==> config.mk <==
export PLATFORM = ihp-sg13g2
export DESIGN_NAME = img_stream_loader
export DESIGN_NICKNAME = d
export VERILOG_FILES = /design/src/rtl/img_stream_loader.sv
export SDC_FILE = /design/constraint.sdc
export NUM_CORES = 1
export LEC_CHECK = 0
export BUFFER_PORTS_ARGS = -buffer_cell sg13g2_buf_2
export CAP_MARGIN = 40
export CORE_MARGIN = 17
export CORE_UTILIZATION = 50
export DETAILED_ROUTE_END_ITERATION = 7
export PLACE_DENSITY_LB_ADDON = 0.12
export SLEW_MARGIN = 20
export SYNTH_ARGS = -nofsm -noshare
export SYNTH_HDL_FRONTEND = slang
export SYNTH_SLANG_ARGS = --single-unit
export TNS_END_PERCENT = 5
==> constraint.sdc <==
create_clock -name CLK -period 2.4 [get_ports CLK]
set_input_delay 0.48 -clock CLK [delete_from_list [all_inputs] [get_ports CLK]]
set_output_delay 0.48 -clock CLK [all_outputs]
set_load 0.05 [all_outputs]
==> src/rtl/img_stream_loader.sv <==
// img_stream_loader
//   Front-end image loader for the VGA display path. Takes an RGB332 pixel
//   byte stream over a valid/ready handshake and writes exactly one
//   IMG_W x IMG_H frame into the image memory write port in raster order,
//   so that the display can read pixel (h,v) at address v*IMG_W+h.
//
//   Ports
//     CLK        system clock, posedge
//     RSTN       synchronous reset, active HIGH despite the name
//     START      arm a frame load (only honoured in IDLE)
//     S_VALID/S_READY/S_DATA/S_SOF   pixel stream, S_SOF marks pixel 0
//     MEM_WE/MEM_ADDR/MEM_WDATA      registered memory write port
//     BUSY       waiting for SOF or loading
//     DONE       one-cycle pulse, coincides with the last write
//     ERR_SOF    sticky: SOF arrived mid-frame; cleared by START or reset
//
//   Optional build macro DOUBLE_BUFFER_EN: MEM_ADDR grows by one MSB that
//   selects the write bank, and DISP_BANK tells the display which bank
//   holds the most recently completed frame.
module img_stream_loader #(
  parameter int IMG_W  = 256,
  parameter int IMG_H  = 256,
  parameter int ADDR_W = 16,
  parameter int PIX_W  = 8
) (
  input  logic              CLK,
  input  logic              RSTN,
  input  logic              START,
  input  logic              S_VALID,
  output logic              S_READY,
  input  logic [PIX_W-1:0]  S_DATA,
  input  logic              S_SOF,
  output logic              MEM_WE,
`ifdef DOUBLE_BUFFER_EN
  output logic [ADDR_W:0]   MEM_ADDR,
  output logic              DISP_BANK,
`else
  output logic [ADDR_W-1:0] MEM_ADDR,
`endif
  output logic [PIX_W-1:0]  MEM_WDATA,
  output logic              BUSY,
  output logic              DONE,
  output logic              ERR_SOF
);

  localparam int COL_W = (IMG_W > 1) ? $clog2(IMG_W) : 1;
  localparam int ROW_W = (IMG_H > 1) ? $clog2(IMG_H) : 1;
  localparam logic [COL_W-1:0] COL_LAST = COL_W'(IMG_W - 1);
  localparam logic [ROW_W-1:0] ROW_LAST = ROW_W'(IMG_H - 1);

  typedef enum logic [1:0] {IDLE, WAIT_SOF, LOAD, DONE_ST} state_t;

  state_t state, state_nx;

  logic [COL_W-1:0]  col, eff_col, col_nx;
  logic [ROW_W-1:0]  row, eff_row, row_nx;
  logic [ADDR_W-1:0] addr, eff_addr, addr_nx;
  logic              accept, restart, pix_acc, last, mid_sof;
`ifdef DOUBLE_BUFFER_EN
  logic              wr_bank;
`endif

  assign accept  = S_VALID & S_READY;
  // Pixel 0 either comes from WAIT_SOF or from any SOF beat in LOAD; in both
  // cases the beat is placed at (0,0) regardless of the running counters.
  assign restart = (state == WAIT_SOF) | S_SOF;
  // In WAIT_SOF only the SOF beat is a pixel; non-SOF beats are drained.
  assign pix_acc = accept & ((state == LOAD) | S_SOF);
  assign mid_sof = accept & (state == LOAD) & S_SOF &
                   ((col != '0) | (row != '0));

  assign eff_col  = restart ? '0 : col;
  assign eff_row  = restart ? '0 : row;
  assign eff_addr = restart ? '0 : addr;
  assign last     = (eff_col == COL_LAST) & (eff_row == ROW_LAST);

  // Position of the next pixel; the address runs as its own counter so no
  // row*IMG_W multiply is needed. Counters park at zero after the last pixel.
  always_comb begin
    col_nx  = eff_col + COL_W'(1);
    row_nx  = eff_row;
    addr_nx = eff_addr + ADDR_W'(1);
    if (eff_col == COL_LAST) begin
      col_nx = '0;
      row_nx = eff_row + ROW_W'(1);
    end
    if (last) begin
      col_nx  = '0;
      row_nx  = '0;
      addr_nx = '0;
    end
  end

  // FSM: state register
  always_ff @(posedge CLK) begin
    if (RSTN) state <= IDLE;
    else      state <= state_nx;
  end

  // FSM: next state
  always_comb begin
    state_nx = state;
    unique case (state)
      IDLE:           if (START) state_nx = WAIT_SOF;
      WAIT_SOF, LOAD: if (pix_acc) state_nx = last ? DONE_ST : LOAD;
      DONE_ST:        state_nx = IDLE;
      default:        state_nx = IDLE;
    endcase
  end

  // FSM: outputs (S_READY is a pure function of state, never of S_VALID)
  always_comb begin
    S_READY = 1'b0;
    BUSY    = 1'b0;
    DONE    = 1'b0;
    unique case (state)
      WAIT_SOF, LOAD: begin
        S_READY = 1'b1;
        BUSY    = 1'b1;
      end
      DONE_ST: DONE = 1'b1;
      default: ;
    endcase
  end

  // Datapath: registered write port, position counters, error flag, banks.
  always_ff @(posedge CLK) begin
    if (RSTN) begin
      MEM_WE    <= 1'b0;
      MEM_ADDR  <= '0;
      MEM_WDATA <= '0;
      ERR_SOF   <= 1'b0;
      col       <= '0;
      row       <= '0;
      addr      <= '0;
`ifdef DOUBLE_BUFFER_EN
      wr_bank   <= 1'b0;
      DISP_BANK <= 1'b1;
`endif
    end else begin
      MEM_WE <= pix_acc;
      if (pix_acc) begin
`ifdef DOUBLE_BUFFER_EN
        MEM_ADDR <= {wr_bank, eff_addr};
`else
        MEM_ADDR <= eff_addr;
`endif
        MEM_WDATA <= S_DATA;
        col       <= col_nx;
        row       <= row_nx;
        addr      <= addr_nx;
      end
      if ((state == IDLE) && START) ERR_SOF <= 1'b0;
      else if (mid_sof)             ERR_SOF <= 1'b1;
`ifdef DOUBLE_BUFFER_EN
      // Swap at the end of DONE_ST, after the last write has been issued, so
      // the display never points at a bank that is still being written.
      if (state == DONE_ST) begin
        wr_bank   <= ~wr_bank;
        DISP_BANK <= wr_bank;
      end
`endif
    end
  end

endmodule

# == Yosys cells after proc, flatten, opt, wreduce, memory -nomap -nowiden ==
# Index checks and enable logic that the tools add are counted.
# word_totals
input_bits,13
output_inout_bits,29
reg_bits,60
word_cells,48
# classes
bitwise_logic,9
n_eq_ne,7
muxes,14
reduce_logical,7
addsub,3
# ops
cell,count
$mux 8,6
$mux 16,2
$add 16x1->16 const B,1
$add 8x1->8 const B,2
$eq 8x8->1 const B,2
$reduce_bool 8->1,2
$and 1x1->1,6
$pmux 2 s3,1
$eq 2x2->1 const B,2
$mux 2,2
$ne 2x2->1 const B,2
$reduce_or 2->1,2
$mux 1,3
$or 1x1->1,3
$eq 2x1->1 const B,1
$logic_not 2->1,1
$reduce_and 2->1,1
$logic_and 1x1->1,1

# == Logic depth before layout (Yosys ltp) ==
# Gate-level depths: netlist of the first run.
# logic_depth
ltp_word,8
depth_mapped,8
mapped_depth_nobuf,5

# == Worst setup path after synthesis of the first run ==
# OpenSTA, ideal clock, no wires.
# synth_path
kind,register -> output
start,reg state[1]
end,out S_READY
path_slack_ns,0.955
required_time_ns,1.920
path_buffers,1
t_arrival_ns,0.965
path_stages_with_launch,3
path_cell_list,dfrbpq_1 > xor2_1 > buf_1
# synth_via
elab_chain_cells,3
elab_cells_between_ends,4
classes_between,2 x eq/ne; 1 x mux; 1 x reduce/logical
# synth_rtl
element,line,rtl
start: declaration,53,"state_t state, state_nx;"
start signal: assignment,97,else state <= state_nx;
$eq 2x1->1 / $eq 2x2->1 (equally long branches),-,
$reduce_or 2->1 *,-,
$mux 1 *,-,
end: declaration,30,"output logic S_READY,"
# Every way passes the cells marked *; elsewhere a longest branch is shown, timed or not.

# == Final worst setup path of the first run ==
# layout_path
start,reg state[0]
end,out BUSY
# layout_via
elab_chain_cells,3
elab_cells_between_ends,4
classes_between,2 x eq/ne; 1 x mux; 1 x reduce/logical
# layout_rtl
element,line,rtl
$eq 2x1->1 / $eq 2x2->1 (equally long branches),116,unique case (state)
$reduce_or 2->1 *,116,
$mux 1 *,116,
end: declaration,41,"output logic BUSY,"
# Marks and branches as above.

==> impl_metrics.env, run 1 <==
export IMPL_status="finished with violations"
export IMPL_violations="fanout limit"
export IMPL_skew_ns=0.00511
export IMPL_postCtsSetupBuffers=0
export IMPL_cp_start_kind="flip-flop"
export IMPL_tightestPinTransition_ns=0.392
export IMPL_clk_latency_ns=0.33
export IMPL_drc=0
export IMPL_cts_tree="done"
export IMPL_start_util_pct=51.6
export IMPL_die_w_um=143
export IMPL_worst_ir_drop_vdd_mv=5.08
export IMPL_ctsLongestPathBuffers=2
export IMPL_drt_antenna_violating_nets=0
export IMPL_metal4WireLength_um=356
export IMPL_finalPower_mw=2.30
export IMPL_grt_usage_pct=7.70
export IMPL_leakage_nw=302
export IMPL_crit_required_ns=1.92
export IMPL_critPathArrivalTime_ns=1.08
export IMPL_hold_buffers=0
export IMPL_critPathLaunch="state[0]"
export IMPL_wl_per_cell_um=21.5
export IMPL_cts_root_buffer="buf_4"
export IMPL_fin_util_pct=62.0
export IMPL_nNetsFinal=518
export IMPL_tns_ns=0
export IMPL_min_period_ns=1.56
export IMPL_io_buffers=41
export IMPL_area_growth_pct=20.2
export IMPL_setup_slack_ns=0.843
export IMPL_tapCellCount=0
export IMPL_wl_metal2_mm=5.41
export IMPL_vias=2978
export IMPL_antennaDiodeCount=0
export IMPL_placed_cell_area_um2=6700
export IMPL_finalCritPeriodShare_pct=64.9
export IMPL_overflow=0
export IMPL_first_pass_iters=4
export IMPL_stdcell_area_um2=7120
export IMPL_r2r_start="state[1]"
export IMPL_postRouteWirelength_mm=10.9
export IMPL_routabilityCongestion=0.458
export IMPL_netlist_top_cells_area="dfrbpq_1 50%, nand2_1 7.4%, a21oi_1 6.0%"
export IMPL_yosysUniqueCellTypes=34
export IMPL_maxSlewHeadroom_pct=84.4
export IMPL_ys_flop_type="dfrbpq_1"
export IMPL_place_ws_ns=0.675
export IMPL_io_pins=42
export IMPL_worstSetupPathType="reg2out"
export IMPL_cts_resized=0
export IMPL_final_seq_area_um2=2940
export IMPL_yosysTopAreaCell="dfrbpq_1"
export IMPL_grt_first_pass_wirelength_mm=17.9
export IMPL_vias_per_cell=5.87
export IMPL_syn_inst=380
export IMPL_synth_area_um2=5920
export IMPL_fp_row_count=28
export IMPL_wl_metal3_mm=5.12
export IMPL_hpwlAfterDp_mm=8.33
export IMPL_setup_viol=0
export IMPL_dp_cells=486
export IMPL_antenna_found_initial=0
export IMPL_rsz0062_at_grt="no"
export IMPL_hold_viol_final=0
export IMPL_max_cap_violations=0
export IMPL_multi_input_area_um2=2670
export IMPL_synth_top_area_share_pct=49.6
export IMPL_hold_slack_ns=0.293
export IMPL_ys_seq_area_share_pct=49.6
export IMPL_htree_levels=4
export IMPL_holdCritPathClass="reg2reg"
export IMPL_crit_fanout=8
export IMPL_fin_cells=507
export IMPL_synth_commonest_cells="60 x dfrbpq_1, 60 x nand2_1, 39 x a21oi_1"
export IMPL_cp_end_kind="output pin"
export IMPL_die_area_um2=20400
export IMPL_cts_buffers=17
export IMPL_grt_pass1_vias=3058
export IMPL_yosys_register_bits=60
export IMPL_avgSynthCellArea_um2=15.6
export IMPL_drv_fanout=1
export IMPL_grt_max_degree=17
export IMPL_hold_path_startpoint="MEM_ADDR[1]"
export IMPL_max_freq_ghz=0.642
export IMPL_clock_sinks=60
export IMPL_first_iter_violations=177
export IMPL_drive_gt1_share_pct=13.0
export IMPL_power_density_nw_per_um2=323
export IMPL_synth_warnings=1
export IMPL_die_h_um=143
export IMPL_core_area_um2=11500
export IMPL_slew_viol_final=0
export IMPL_fillers=623
export IMPL_cts_clk_slew_worst_paths_ns=0.03
[worst paths after layout]
kind | end | slack (ns) | depth (start not counted)
setup / recovery | BUSY | 0.84 | 3
hold / removal | MEM_ADDR[1] | 0.29 | 2
setup reg to reg | addr[8] | 0.88 | 6
hold reg to reg | MEM_ADDR[1] | 0.29 | 2
[cell families (layout without fill, tap and decap cells)]
kind of cell / count (synthesis) / count (layout) / share of synthesized area [%]
multiplexers: 2 / 2 / 0.613
buffers and inverters: 36 / 104 / 5.18
flip-flops: 60 / 60 / 49.6
other: 1 / 60 / 0.123
AO/OA/AOI/OAI: 67 / 67 / 10.8
XOR/XNOR: 5 / 5 / 1.23
AND/OR/NAND/NOR: 209 / 209 / 32.4
[layout make-up]
| type | count | area share, % |
|---|---|---|
| inverter | 10 | 0.765 |
| tie | 60 | 6.12 |
| timing repair buffer | 73 | 8.49 |
| clock inverter | 4 | 0.306 |
| sequential | 60 | 41.3 |
| multi-input combinational | 283 | 37.5 |
| clock buffer | 17 | 5.51 |
[critical path, cell delays in order, from the launching register on]
cell and delay, ns:
dfrbpq_1 0.18, buf_1 0.15, xor2_1 0.22, buf_2 0.20
[state kept, by name, summed over array words and instances (netlist names)]
signal,flops
state,2
col,8
row,8
MEM_WDATA,8
ERR_SOF,1
addr,16
MEM_WE,1
MEM_ADDR,16
[metal layers]
metal   track usage [%]  part of all wire, %  vias to the layer above
Metal1                -                    -                     1585
Metal2             18.2                   50                     1320
Metal3             13.0                   47                       73
Metal4            0.182                  3.3                        0
Metal5                0                    0                        -
[where the power goes]
part	switching [mW]	total [mW]	internal, mW
Clock	0.283	0.789	0.506
Sequential	0.00926	1.38	1.37
Combinational	0.0930	0.126	0.0330
Total	0.385	2.30	1.91
[cells in the final DEF, fill, tap and decap left out, types with 2 or more instances in the layout]
cell type and n:
dfrbpq_1 60, tiehi 60, nand2_1 60, buf_2 41, a21oi_1 39, nand3_1 36, buf_1 32, nor2_1 22
nand4_1 22, buf_8 16, o21ai_1 15, inv_1 14, nor4_1 12, and2_1 11, a22oi_1 10, nor3_1 8
and3_1 6, or2_1 5, nor2b_1 4, nand2b_1 4, nor2_2 4, and4_1 4, nand3b_1 3, xnor2_1 3
xor2_1 2, or3_1 2, mux2_1 2, nor3_2 2, a221oi_1 2, or4_1 2
(Power assumes the default switching activity.)
==> inputs of run 2 (changes only) <==
Settings changed: ABC_AREA set to 1.
Clock period 2.4 ns to 1.3 ns, I/O delays scaled along.
==> run 2 against run 1 <==
The flow finishes with violations (fanout limit, setup timing). First-iteration DRC count rose by 7.3%. Core utilization increased by 8.4 points. Via count increased by 0.91%.
==> impl_metrics.env, run 2 <==
export IMPL_syn_inst=359
export IMPL_final_cell_mix="88 x buf_1, 60 x tiehi, 58 x dfrbpq_1, 53 x nand2_1, 52 x buf_2"
export IMPL_status="finished with violations"
export IMPL_vias_per_cell=5.27
export IMPL_finalPower_mw=4.52
export IMPL_synth_area_mux_share_pct=0
export IMPL_maxSlewHeadroom_pct=92.2
export IMPL_setup_slack_ns=-0.345
export IMPL_wl_metal3_mm=4.85
export IMPL_cpPeakStageDelay_ns=0.19
export IMPL_synth_compound_area_share_pct=16.2
export IMPL_drv_fanout=1
export IMPL_crit_path_frequent_cell="nor2_2"
export IMPL_path_cells="inv_2, nor2_2, nor2_2, nand2_2, nor2_2, nand4_1, nor3_2, nand4_1, nor4_2, buf_2, a21oi_2, buf_4, nand3_1, a21oi_1"
export IMPL_violations="fanout limit, setup timing"
export IMPL_avgSynthCellArea_um2=15.2
export IMPL_critical_path_slowest_cell="dfrbpq_2"
export IMPL_cp_end_kind="flip-flop"
export IMPL_yosys_register_bits=60
export IMPL_grt_max_degree=17
export IMPL_synth_commonest_cells="60 x dfrbpq_1, 56 x nand2_1, 47 x inv_1"
export IMPL_clk_latency_ns=0.33
export IMPL_yosysMostFrequentCell="dfrbpq_1"
export IMPL_cts_buffers=17
export IMPL_wl_metal2_mm=5.83
export IMPL_tapCellCount=0
export IMPL_ctsLongestPathBuffers=2
export IMPL_hold_buffers=0
export IMPL_first_iter_violations=190
export IMPL_stdcell_area_um2=7440
export IMPL_power_density_nw_per_um2=607
export IMPL_postRouteWirelength_mm=11.2
export IMPL_wl_per_cell_um=19.7
export IMPL_overflow=0
export IMPL_first_pass_iters=4
export IMPL_dp_cells=547
export IMPL_tns_ns=-6.84
export IMPL_yosysUniqueCellTypes=27
export IMPL_grt_pass1_vias=3042
export IMPL_vias=3005
export IMPL_synth_top_area_share_pct=54.0
export IMPL_top_regs="MEM_ADDR x16, addr x16"
export IMPL_die_h_um=138
export IMPL_die_area_um2=19100
export IMPL_cp_start_kind="flip-flop"
export IMPL_synth_area_um2=5450
export IMPL_core_area_um2=10600
export IMPL_worstSetupPathType="reg2reg"
export IMPL_area_growth_pct=36.7
export IMPL_setup_viol=26
export IMPL_fillers=532
export IMPL_netlist_top_cells_area="dfrbpq_1 54%, nand2_1 7.5%, a21oi_1 7.0%"
export IMPL_rsz0062_at_grt="yes"
export IMPL_cts_tree="done"
export IMPL_max_freq_ghz=0.608
export IMPL_antenna_found_initial=0
export IMPL_mostFrequentLayoutCell="buf_1"
export IMPL_synth_simple_gate_area_share_pct=21.7
export IMPL_crit_required_ns=1.51
export IMPL_start_util_pct=51.5
export IMPL_slew_viol_final=0
export IMPL_die_w_um=138
export IMPL_drt_antenna_violating_nets=0
export IMPL_synth_warnings=1
export IMPL_io_pins=42
export IMPL_max_cap_violations=0
export IMPL_yosysTopAreaCell="dfrbpq_1"
export IMPL_htree_levels=4
export IMPL_placed_cell_area_um2=6930
export IMPL_drive_gt1_share_pct=17.4
export IMPL_drc=0
export IMPL_min_period_ns=1.64
export IMPL_synth_comb_area_leader="simple AND/OR/NAND/NOR gates"
export IMPL_synth_xor_area_share_pct=0.800
export IMPL_cts_root_buffer="buf_4"
export IMPL_antennaDiodeCount=0
export IMPL_crit_fanout=6
export IMPL_worst_ir_drop_vdd_mv=10.2
export IMPL_nNetsFinal=581
export IMPL_clock_sinks=60
export IMPL_ys_seq_area_share_pct=54.0
export IMPL_metal4WireLength_um=534
export IMPL_fin_cells=570
export IMPL_skew_ns=0.00418
export IMPL_routabilityCongestion=0.495
export IMPL_tightestPinTransition_ns=0.195
export IMPL_hold_slack_ns=0.106
export IMPL_hold_viol_final=0
export IMPL_holdCritPathClass="in2reg"
export IMPL_fp_row_count=27
export IMPL_finalCritPeriodShare_pct=127
export IMPL_ys_flop_type="dfrbpq_1"
export IMPL_io_buffers=41
export IMPL_hpwlAfterDp_mm=8.66
export IMPL_critPathArrivalTime_ns=1.86
export IMPL_leakage_nw=233
export IMPL_cts_clk_slew_worst_paths_ns=0.03
export IMPL_grt_first_pass_wirelength_mm=18.2
export IMPL_grt_usage_pct=8.41
-- run 2: cell types whose count changed in the layout (fill, tap and decap cells not counted), moves of 8 or more --
cell	previous run	this run
inv_1	14	49
o21ai_1	15	38
nand3_1	36	18
buf_2	41	52
and2_1	11	1
nand4_1	22	8
buf_4	1	9
buf_1	32	88
-- run 2: final cells by class --
| type | count | area (um^2) | area share, % |
|---|---|---|---|
| Clock buffer | 17 | 392 | 5.27 |
| Clock inverter | 4 | 21.8 | 0.293 |
| Inverter | 48 | 267 | 3.58 |
| Multi-Input combinational cell | 232 | 2130 | 28.7 |
| Sequential cell | 60 | 2940 | 39.5 |
| Tie cell | 60 | 435 | 5.85 |
| Timing Repair Buffer | 149 | 1250 | 16.8 |
-- run 2: final timing paths --
path	from	endpoint	slack (ns)	depth (start not counted)
hold reg to reg	MEM_WDATA[0]	MEM_WDATA[0]	0.29	2
hold / removal	RSTN	state[1]	0.11	2
setup / recovery	state[0]	addr[12]	-0.34	14
setup reg to reg	state[0]	addr[12]	-0.34	14
-- run 2: routing by layer --
metal,up-vias,track usage [%],part of all wire (%)
Metal5,-,0,0
Metal4,0,0.292,4.8
Metal3,76,12.8,43
Metal2,1312,21.7,52
Metal1,1617,-,-
-- run 2: kinds of logic after synthesis --
family | Yosys count
buffers and inverters | 66
AND/OR/NAND/NOR | 137
AO/OA/AOI/OAI | 92
other | 1
flip-flops | 60
XOR/XNOR | 3
-- run 2: where the power goes --
| group | internal [mW] | switching, mW |
|---|---|---|
| Sequential | 2.59 | 0.0215 |
| Combinational | 0.142 | 0.300 |
| Clock | 0.935 | 0.530 |
-- run 2: through the flow --
step | util, % | setup WS (ns)
2_1_floorplan | - | -0.339
3_3_place_gp | 65.5 | -0.336
3_5_place_dp | 65.5 | -0.390
4_1_cts | 69.8 | -0.320
5_1_grt | 70.3 | -0.445
6_report | 70.3 | -0.345
-- run 2: critical path, delay by kind of cell (launching register included) --
kind                   cells  cell delay (ns)
AOI/OAI and AO/OA          2             0.13
buffers and inverters      3             0.27
DFF                        1             0.19
and+or+nand+nor            9             0.94
-- run 2: repair_timing --
item                       CTS  global route
setup buffers                0             2
gates resized for setup     10            13
setup endpoints to repair   37            58
pin swaps                    0             2
==> inputs of run 3 (changes only) <==
Settings changed: CORE_UTILIZATION 50 to 40.
==> run 3 against run 2 <==
The run still ends with fanout limit, setup timing unresolved. Clock power hardly changed. First-iteration DRC count is 39% lower. Non-clock buffer count up 3. Routed wire length is 4.2% lower. Die area rose by 19%. Sequential power hardly changed. Combinational power is 2% higher.
==> impl_metrics.env, run 3 (synthesis results as in run 2) <==
export IMPL_status="finished with violations"
export IMPL_violations="fanout limit, setup timing"
export IMPL_drt_antenna_violating_nets=0
export IMPL_overflow=0
export IMPL_drv_fanout=1
export IMPL_crit_fanout=6
export IMPL_top_regs="MEM_ADDR x16, addr x16"
export IMPL_antenna_found_initial=0
export IMPL_vias_per_cell=5.12
export IMPL_r2r_start="state[0]"
export IMPL_core_area_um2=13200
export IMPL_worstSetupPathType="reg2reg"
export IMPL_tns_ns=-6.99
export IMPL_tightestPinTransition_ns=0.202
export IMPL_nNetsFinal=584
export IMPL_slew_viol_final=0
export IMPL_die_w_um=151
export IMPL_drive_gt1_share_pct=19.2
export IMPL_worst_ir_drop_vdd_mv=6.06
export IMPL_wl_metal2_mm=5.66
export IMPL_hold_viol_final=0
export IMPL_postRouteWirelength_mm=10.7
export IMPL_io_pins=42
export IMPL_max_freq_ghz=0.609
export IMPL_drc=0
export IMPL_wl_per_cell_um=18.8
export IMPL_die_h_um=151
export IMPL_first_iter_violations=116
export IMPL_maxSlewHeadroom_pct=91.9
export IMPL_clk_latency_ns=0.34
export IMPL_hold_buffers=0
export IMPL_finalPower_mw=4.53
export IMPL_holdCritPathClass="in2reg"
export IMPL_critPathLaunch="state[0]"
export IMPL_cts_buffers=17
export IMPL_dp_cells=549
export IMPL_hold_path_startpoint="RSTN"
export IMPL_max_cap_violations=0
export IMPL_metal4WireLength_um=125
export IMPL_leakage_nw=385
export IMPL_worstHoldPathCells=2
export IMPL_final_cell_mix="89 x buf_1, 60 x tiehi, 58 x dfrbpq_1, 52 x buf_2, 49 x inv_1"
export IMPL_die_area_um2=22700
export IMPL_skew_ns=0.00502
export IMPL_cts_root_buffer="buf_4"
export IMPL_critPathArrivalTime_ns=1.85
export IMPL_power_density_nw_per_um2=599
export IMPL_hpwlAfterDp_mm=8.27
export IMPL_start_util_pct=41.3
export IMPL_reg2reg_depth=15
export IMPL_tapCellCount=0
export IMPL_area_growth_pct=38.8
export IMPL_mostFrequentLayoutCell="buf_1"
export IMPL_clock_sinks=60
export IMPL_finalCritPeriodShare_pct=126
export IMPL_crit_required_ns=1.51
export IMPL_wl_metal3_mm=4.97
export IMPL_grt_usage_pct=6.81
export IMPL_fin_util_pct=57.4
export IMPL_ctsLongestPathBuffers=2
export IMPL_vias=2931
export IMPL_fin_cells=573
export IMPL_routabilityCongestion=0.476
export IMPL_min_period_ns=1.64
export IMPL_setup_slack_ns=-0.342
export IMPL_rsz0062_at_grt="yes"
export IMPL_io_buffers=41
export IMPL_cp_start_kind="flip-flop"
export IMPL_setup_viol=26
export IMPL_grt_max_degree=17
export IMPL_grt_first_pass_wirelength_mm=17.4
export IMPL_cts_tree="done"
export IMPL_first_pass_iters=4
export IMPL_cp_end_kind="flip-flop"
export IMPL_hold_slack_ns=0.110
export IMPL_htree_levels=4
export IMPL_grt_pass1_vias=3064
export IMPL_antennaDiodeCount=0
export IMPL_cts_clk_slew_worst_paths_ns=0.03
export IMPL_fp_row_count=30
export IMPL_fillers=755
[run 3: layout make-up]
cell class                      count  area, um^2  area share (%)
Inverter                           48         267            3.53
Timing Repair Buffer              152        1330            17.6
Tie cell                           60         435            5.76
Clock buffer                       17         392            5.18
Sequential cell                    60        2940            38.9
Multi-Input combinational cell    232        2170            28.7
Clock inverter                      4        21.8           0.288
[run 3: worst paths after layout]
kind	end	slack [ns]
min reg2reg	MEM_WDATA[2]	0.28
max reg2reg	addr[13]	-0.34
min	state[0]	0.11
max	addr[13]	-0.34
[run 3: report_power, final]
group	internal, mW	total, mW	switching, mW
Sequential	2.59	2.61	0.0209
Combinational	0.153	0.450	0.296
Clock	0.935	1.47	0.537
Total	3.68	4.53	0.854
[run 3: timing repair]
action | CTS | global route
endpoints found under the setup margin | 31 | 50
resized for setup | 4 | 24
pin swaps | 0 | 3
setup buffers | 0 | 3
[run 3: per-stage QoR]
stage / instance area [um^2] / setup WS, ns
6_report: 7560 / -0.342
4_1_cts: 7450 / -0.323
3_3_place_gp: 7030 / -0.351
5_1_grt: 7560 / -0.548
2_1_floorplan: 5870 / -0.339
3_5_place_dp: 7030 / -0.393
[run 3: worst max-delay path, cell delays in order, from the launching register on]
cell and delay, ns:
dfrbpq_2 0.19, inv_2 0.03, nor2_2 0.04, nor2_2 0.09, buf_2 0.11, nand2_2 0.06, nor2_2 0.06, nand4_1 0.13
nor3_2 0.11, nand4_1 0.16, nor4_2 0.14, buf_2 0.13, a21oi_2 0.07, buf_4 0.10, nand3_1 0.04, a21oi_1 0.06
[run 3: routing by layer]
metal	up-vias	share of wire (%)	global-route usage, %
Metal5	-	0	0
Metal4	0	1.2	0.0815
Metal3	30	46	11.7
Metal2	1277	53	16.0
Metal1	1624	-	-
